--- config.mk ---
export PLATFORM = ihp-sg13g2
export DESIGN_NAME = mod_counter_chain
export DESIGN_NICKNAME = d
export VERILOG_FILES = /design/src/rtl/mod_counter_chain_pkg.sv /design/src/rtl/mod_digit.sv /design/src/rtl/mod_counter_chain.sv
export SDC_FILE = /design/constraint.sdc
export NUM_CORES = 1
export LEC_CHECK = 0
export BUFFER_PORTS_ARGS = -buffer_cell sg13g2_buf_2
export CAP_MARGIN = 20
export CORE_UTILIZATION = 56
export CTS_CLUSTER_SIZE = 8
export DETAILED_ROUTE_END_ITERATION = 10
export MAX_ROUTING_LAYER = Metal4
export PLACE_DENSITY = 0.92
export SYNTH_ARGS = -nofsm -noshare
export SYNTH_HDL_FRONTEND = slang
export SYNTH_SLANG_ARGS = --single-unit
--- constraint.sdc ---
create_clock -name clk -period 1.3 [get_ports clk]
set_input_delay 0.13 -clock clk [delete_from_list [all_inputs] [get_ports clk]]
set_output_delay 0.13 -clock clk [all_outputs]
set_load 0.1 [all_outputs]
--- src/rtl/mod_counter_chain_pkg.sv ---
// Shared constants and helpers for the cascaded modulo counter.
// Digit width is derived from the modulus so BASE=2..16 packs into 1..4 bits.
package counter_pkg;

  localparam int DEF_DIGITS = 4;
  localparam int DEF_BASE   = 10;

  function automatic int digit_width(input int base);
    int w;
    w = 1;
    while ((1 << w) < base) w++;
    return w;
  endfunction

endpackage

--- src/rtl/mod_digit.sv ---
// One modulo-BASE up/down digit with synchronous load and carry/borrow-out.
// term flags the wrap point for the current direction; carry is term qualified by en.
module mod_digit
  import counter_pkg::*;
#(
  parameter int BASE = DEF_BASE,
  parameter int W    = digit_width(BASE)
) (
  input  logic         clk,
  input  logic         reset,
  input  logic         en,
  input  logic         up,
  input  logic         load,
  input  logic [W-1:0] load_value,
  output logic [W-1:0] count,
  output logic         term,
  output logic         carry
);

  localparam logic [W-1:0] MAX = W'(BASE - 1);

  assign term  = up ? (count == MAX) : (count == '0);
  assign carry = en & term;

  always_ff @(posedge clk) begin
    if (reset) begin
      count <= '0;
    end else if (load) begin
      count <= load_value;
    end else if (en) begin
      if (up) count <= term ? '0 : count + 1'b1;
      else    count <= term ? MAX : count - 1'b1;
    end
  end

endmodule

--- src/rtl/mod_counter_chain.sv ---
// DIGITS cascaded modulo-BASE digits with load clamping, terminal count and wrap pulse.
// Each digit steps only when every lower digit sits at its wrap point this cycle.
module mod_counter_chain
  import counter_pkg::*;
#(
  parameter int DIGITS = DEF_DIGITS,
  parameter int BASE   = DEF_BASE,
  localparam int W     = digit_width(BASE)
) (
  input  logic                clk,
  input  logic                reset,
  input  logic                en,
  input  logic                up,
  input  logic                load,
  input  logic [DIGITS*W-1:0] load_value,
  output logic [DIGITS*W-1:0] count,
  output logic                tc,
  output logic                wrap,
  output logic                load_err
);

  localparam logic [W-1:0] MAX = W'(BASE - 1);

  logic [DIGITS:0]   en_chain;
  logic [DIGITS-1:0] over;
  logic [DIGITS-1:0] term;

  assign en_chain[0] = en;

  for (genvar k = 0; k < DIGITS; k++) begin : g_digit
    logic [W-1:0] raw;
    logic [W-1:0] clamped;

    assign raw     = load_value[k*W +: W];
    assign over[k] = (raw > MAX);
    assign clamped = over[k] ? MAX : raw;

    mod_digit #(.BASE(BASE), .W(W)) u_digit (
      .clk        (clk),
      .reset      (reset),
      .en         (en_chain[k]),
      .up         (up),
      .load       (load),
      .load_value (clamped),
      .count      (count[k*W +: W]),
      .term       (term[k]),
      .carry      (en_chain[k+1])
    );
  end

  // Full-chain terminal count is the carry out of the top digit.
  assign tc = en_chain[DIGITS];

  always_ff @(posedge clk) begin
    if (reset) begin
      wrap     <= 1'b0;
      load_err <= 1'b0;
    end else begin
      wrap     <= ~load & tc;
      load_err <= load & (|over);
    end
  end

endmodule

==> results.json, run 1 <==
{
  "number_of_synthesis_warnings": 1,
  "detailroute.via_count": 1777,
  "numCtsBuffers": 5,
  "worstPathRequired_ns": 1.17,
  "route.detailed.drc": 0,
  "status": "finished clean",
  "design.portCount": 40,
  "hold_slack_ns": 0.121,
  "worst_pin_slew_ns": 0.282,
  "final_nets": 315,
  "clock_sinks": 18,
  "crit_path_max_incr_delay_ns": 0.21,
  "initial_core_utilization_pct": 58.2,
  "worstReg2RegStart": "g_digit[0].u_digit.count[0]",
  "dr.pass1.iters": 4,
  "insertion_delay_ns": 0.19,
  "timing.critical_path.fanout_max": 5,
  "synthMostInstantiatedCell": "sg13g2_o21ai_1",
  "critPathLaunchType": "register",
  "max_cap_violations": 0,
  "rsz0062_at_grt": "false",
  "gr-usage-all-layers_pct": 11.2,
  "rr_worst_depth": 7,
  "proportion_of_synthesized_chip_area_in_sequential_cells_pct": 31.8,
  "placeableCoreArea_sq_mm": 0.00477,
  "synth_flop_cell": "sg13g2_dfrbpq_1",
  "areaGrowthSynthToFinish_pct": 26.5,
  "critical_path.startpoint": "g_digit[0].u_digit.count[0]",
  "rd_place_congestion": 0.606,
  "htree_levels": 2,
  "total_leakage_power_nw": 95.4,
  "vias_in_the_first_global_route": 1641,
  "finalSetupViolations": 0,
  "synth.top_cells.by_area": "sg13g2_dfrbpq_1 (32%), sg13g2_o21ai_1 (8.5%), sg13g2_a221oi_1 (6.3%)",
  "place.port_buffers": 39,
  "ctsLongestPathBuffers": 2,
  "drc_violation_total_after_the_first_tritonroute_iteration": 183,
  "wl_per_cell_um": 21.5,
  "worst_path_max_delay_cell": "sg13g2_dfrbpq_2",
  "endpoint": "tc",
  "yosys.cell_types.count": 32,
  "routed_wl_um": 6310,
  "die_outline_area_sq_mm": 0.0111,
  "placement_rows": 18,
  "diode_count": 0,
  "die_width_um": 105,
  "clock_tree.root_cell": "sg13g2_buf_4",
  "syn_area_per_cell_sq_um": 13.3,
  "max_freq_ghz": 0.817,
  "drv_fanout": 0,
  "synthesis.area_sq_mm": 0.00278,
  "timing.rr.end": "g_digit[3].u_digit.count[0]",
  "grt_start_max_net_pins": 9,
  "worstSetupPathType": "reg -> out",
  "globalRoute.totalOverflow": 0,
  "first_pass_grt_wire_length_um": 9870,
  "clk_pin_slew_worst_paths_ns": 0.04,
  "synth_cell_count_leaders": "sg13g2_o21ai_1 (26), sg13g2_dfrbpq_1 (18), sg13g2_nor2_1 (18)",
  "post_synthesis_sequential_element_count": 18,
  "timing.final.max_slew_violations": 0,
  "worst_ir_drop_vdd_mv": 4.63,
  "placed_cells_incl_taps": 274,
  "chain_of_cells_forming_the_critical_path": "and2_2, mux2_2, nand4_1, buf_2, nor2_2, buf_16",
  "post_route_cells_drive_above_1_share_pct": 22.4,
  "synth_cells": 209,
  "p_per_area_mw_per_mm2": 426,
  "final_min_period_over_clock_period_pct": 94.2,
  "antenna_found_initial": 0,
  "stdcell_count": 294,
  "tritoncts": "built",
  "fp.dieH_um": 105,
  "final-hold-violation-count": 0,
  "route.detailed.vias_per_inst": 6.04,
  "setup.worst_path.end_class": "primary output",
  "worst-r2r-setup-slack_ns": 0.10,
  "hpwlAfterDp_um": 4850,
  "final_antenna_net_count": 0,
  "min_period_ns": 1.22,
  "taps": 0,
  "hp_class": "in -> reg",
  "clock-skew-final_ns": 0.00670,
  "yosysTopAreaCellShare_pct": 31.8,
  "critPathArrivalTime_ns": 1.09,
  "relSlewSlack_pct": 88.8,
  "synth_area_leader_cell": "sg13g2_dfrbpq_1",
  "cts_hold_repair.buffers": 0
}
[repair_timing]
action	CTS	global route
setup endpoints to repair	1	2
resized for setup	1	1
setup buffers	1	12
pin swaps	0	4
[per-layer routing]
| metal | vias up | GRT usage (%) | wire [um] |
|---|---|---|---|
| Metal5 | - | - | 0 |
| Metal1 | 912 | - | - |
| Metal4 | 0 | 0.266 | 352 |
| Metal2 | 786 | 22.1 | 3440 |
| Metal3 | 79 | 11.2 | 2520 |
[registers in the layout (all words and copies together), names as in the netlist]
name and count:
g_digit.u_digit.count 16, load_err 1, wrap 1
[power breakdown]
| part | internal (mW) | switching, mW | total [mW] |
|---|---|---|---|
| logic | 0.127 | 0.267 | 0.394 |
| clock network | 0.146 | 0.138 | 0.284 |
| registers | 0.794 | 0.0249 | 0.819 |
[critical path: cells and delay by family, from the launching register on]
kind	cells	cell delay (ns)
AND/OR/NAND/NOR	3	0.34
buffers and inverters	2	0.22
flip-flops	1	0.21
multiplexers	1	0.13
[cell usage in the layout (no fill, tap or decap), drive strengths merged, types with 7 or more instances in the layout]
cell type | Yosys | routed
buf | 12 | 78
o21ai | 26 | 26
nor2 | 20 | 20
tiehi | 1 | 18
dfrbpq | 18 | 18
inv | 15 | 17
a21oi | 16 | 16
a221oi | 12 | 12
nor3 | 10 | 10
and2 | 9 | 9
nand3 | 7 | 7
nand2b | 7 | 7
[how the worst min path moves through the flow]
stage / slack, ns / start / depth (start not counted) / to
after detailed placement: 0.32 / load_value[14] / 3 / g_digit[3].u_digit.count[2]
after global routing: 0.12 / load_value[14] / 3 / g_digit[3].u_digit.count[2]
after floorplan: 0.23 / load_value[14] / 2 / g_digit[3].u_digit.count[2]
after CTS: 0.12 / load_value[14] / 3 / g_digit[3].u_digit.count[2]
final: 0.12 / load_value[14] / 3 / g_digit[3].u_digit.count[2]
after global placement: 0.31 / load_value[14] / 3 / g_digit[3].u_digit.count[2]
[layout make-up]
| type | instances | area (sq um) |
|---|---|---|
| Inverter | 15 | 81.6 |
| Clock inverter | 2 | 10.9 |
| Tie cell | 18 | 131 |
| Timing Repair Buffer | 73 | 642 |
| Fill cell | 248 | 1260 |
| Sequential cell | 18 | 904 |
| Clock buffer | 5 | 72.6 |
| Multi-Input combinational cell | 163 | 1670 |
[cells by family (layout without fill, tap and decap cells)]
logic type / count (synthesis) / count (layout) / synth area share [%]
xor+xnor: 11 / 11 / 5.75
flops: 18 / 18 / 31.8
compound gates: 62 / 62 / 23.5
simple gates: 87 / 87 / 28.6
mux: 3 / 3 / 2.03
buf+inv: 27 / 95 / 8.17
other cells: 1 / 18 / 0.261
[through the flow]
| step | power [mW] | area, sq um | util, % | setup slack [ns] | TNS (ns) |
|---|---|---|---|---|---|
| final | 1.50 | 3510 | 73.6 | 0.0760 | 0 |
| after global routing | 1.56 | 3510 | 73.6 | 0.000986 | 0 |
| after CTS | 1.48 | 3420 | 71.7 | 0.0284 | 0 |
| after detailed placement | 1.20 | 3320 | 69.7 | 0.0459 | 0 |
| after global placement | 1.19 | 3320 | 69.7 | 0.106 | 0 |
| after floorplan | 1.11 | 2920 | - | -0.0369 | -0.0369 |
Note: power is estimated with default switching activity, not from simulation.
==> run 2, diff against run 1 <==
Settings changed: ABC_AREA set to 1.
==> results.json, run 2 <==
{
  "finalSetupViolations": 0,
  "dr.pass1.iters": 4,
  "post_synthesis_sequential_element_count": 18,
  "final-hold-violation-count": 0,
  "synth.top_cells.by_area": "sg13g2_dfrbpq_1 (31%), sg13g2_nand2_1 (11%), sg13g2_nor2_1 (9.9%)",
  "routed_wl_um": 6300,
  "total_leakage_power_nw": 96.0,
  "insertion_delay_ns": 0.20,
  "largest-register": "g_digit.u_digit.count",
  "critPathLaunchType": "register",
  "final_antenna_net_count": 0,
  "critPathArrivalTime_ns": 1.15,
  "stdcell_count": 332,
  "fillers": 242,
  "max_cap_violations": 0,
  "number_of_synthesis_warnings": 1,
  "initial_core_utilization_pct": 59.3,
  "die_width_um": 107,
  "clk_pin_slew_worst_paths_ns": 0.05,
  "route.detailed.vias_per_inst": 5.43,
  "globalRoute.totalOverflow": 0,
  "synth_cell_count_leaders": "sg13g2_nand2_1 (43), sg13g2_nor2_1 (39), sg13g2_o21ai_1 (24)",
  "ctsLongestPathBuffers": 2,
  "die_outline_area_sq_mm": 0.0114,
  "max_freq_ghz": 0.782,
  "synth_area_leader_cell": "sg13g2_dfrbpq_1",
  "worst_ir_drop_vdd_mv": 4.68,
  "most-common-layout-cells": "sg13g2_nand2_1 (41), sg13g2_buf_2 (38), sg13g2_nor2_1 (36)",
  "diode_count": 0,
  "placeableCoreArea_sq_mm": 0.00483,
  "synth_flop_cell": "sg13g2_dfrbpq_1",
  "drc_violation_total_after_the_first_tritonroute_iteration": 112,
  "status": "finished clean",
  "tritoncts": "built",
  "yosys.cell_types.count": 26,
  "drv_fanout": 0,
  "syn_area_per_cell_sq_um": 11.8,
  "synth_cells": 242,
  "post_route_cells_drive_above_1_share_pct": 23.8,
  "worstSetupPathType": "reg -> out",
  "final_common_cell": "sg13g2_nand2_1",
  "p_per_area_mw_per_mm2": 452,
  "synthMostInstantiatedCell": "sg13g2_nand2_1",
  "timing.critical_path.fanout_max": 5,
  "fp.dieH_um": 107,
  "worst-r2r-setup-slack_ns": 0.05,
  "timing.final.max_slew_violations": 0,
  "antenna_found_initial": 0,
  "hp_class": "in -> reg",
  "rsz0062_at_grt": "true",
  "largest_register_ffs": 16,
  "rd_place_congestion": 0.605,
  "place.port_buffers": 39,
  "placement_rows": 18,
  "vias_in_the_first_global_route": 1709,
  "min_period_ns": 1.28,
  "cts_hold_repair.buffers": 0,
  "registers_with_the_most_flip_flops": "g_digit.u_digit.count: 16 flops, load_err: 1 flops, wrap: 1 flops",
  "final_nets": 352,
  "detailroute.via_count": 1802,
  "clock_tree.root_cell": "sg13g2_buf_4",
  "first_pass_grt_wire_length_um": 9520,
  "yosysTopAreaCellShare_pct": 30.8,
  "placement.cell_area_sq_mm": 0.00335,
  "design.portCount": 40,
  "worstPathRequired_ns": 1.17,
  "htree_levels": 2,
  "final_min_period_over_clock_period_pct": 98.3,
  "route.detailed.drc": 0,
  "synthesis.area_sq_mm": 0.00287,
  "relSlewSlack_pct": 91.3,
  "finish.instance_area_sq_mm": 0.00362,
  "placed_cells_incl_taps": 301,
  "clock_sinks": 18,
  "wl_per_cell_um": 19.0,
  "hpwlAfterDp_um": 4610,
  "worst_pin_slew_ns": 0.218,
  "areaGrowthSynthToFinish_pct": 26.3,
  "taps": 0,
  "numCtsBuffers": 5,
  "grt_start_max_net_pins": 9,
  "gr-usage-all-layers_pct": 10.4,
  "setup.worst_path.end_class": "primary output",
  "clock-skew-final_ns": 0.00886,
  "proportion_of_synthesized_chip_area_in_sequential_cells_pct": 30.8
}
## run 2: path summary, 6_finish.rpt
kind	depth (start not counted)	start	end
worst max register to register	10	g_digit[0].u_digit.count[0]	g_digit[3].u_digit.count[1]
worst max-delay path	6	g_digit[1].u_digit.count[0]	tc
worst min register to register	2	g_digit[2].u_digit.count[2]	g_digit[2].u_digit.count[2]
worst min-delay path	2	reset	g_digit[2].u_digit.count[3]
## run 2: timing repair
action                                  CTS  global route
endpoints found under the setup margin    1             1
setup buffers                             1            22
pin swaps                                 2             9
gates resized for setup                   0             4
## run 2: layout make-up
class | instances | area, sq um | area share, %
clock buffers | 6 | 79.8 | 2.20
clock inverters | 2 | 10.9 | 0.301
inverters | 27 | 171 | 4.71
multi-input cells | 189 | 1700 | 46.9
flip-flops and latches | 18 | 902 | 24.9
tie cells | 18 | 131 | 3.61
repair buffers | 72 | 630 | 17.4
## run 2: worst max-delay path: stages (launching register included)
cell and delay [ns]:
sg13g2_dfrbpq_2 0.21, sg13g2_nor2_2 0.10, sg13g2_nand3_1 0.11, sg13g2_nand2_2 0.07, sg13g2_nand3_1 0.12, sg13g2_nor3_2 0.21
sg13g2_buf_16 0.14
## run 2: through the flow
stage	setup WS (ns)	total power [mW]	util, %	setup TNS, ns	hold slack (ns)
2_1_floorplan	-0.345	1.21	-	-0.458	0.183
3_3_place_gp	0.149	1.30	69.3	0	0.297
3_5_place_dp	0.112	1.31	69.3	0	0.299
4_1_cts	0.00617	1.61	71.4	0	0.0851
5_1_grt	-0.0944	1.72	74.9	-0.417	0.0818
6_report	0.0220	1.64	74.9	0	0.0888
## run 2: metal layers
layer	track usage (%)	vias to the layer above	wire (um)
Metal5	-	-	0
Metal2	18.5	785	3410
Metal4	0	0	238
Metal3	12.1	54	2650
Metal1	-	963	-
## run 2: report_power, final
group          internal, mW  switching (mW)
clock                 0.155           0.145
sequential            0.806          0.0360
combinational         0.153           0.343
total                  1.11           0.524
## run 2: kinds of logic after synthesis
group / after synthesis / synth area share [%]
buffers and inverters: 34 / 10.4
flip-flops: 18 / 30.8
XOR/XNOR: 8 / 4.05
AND/OR/NAND/NOR: 135 / 39.5
other: 1 / 0.253
AO/OA/AOI/OAI: 46 / 15.1
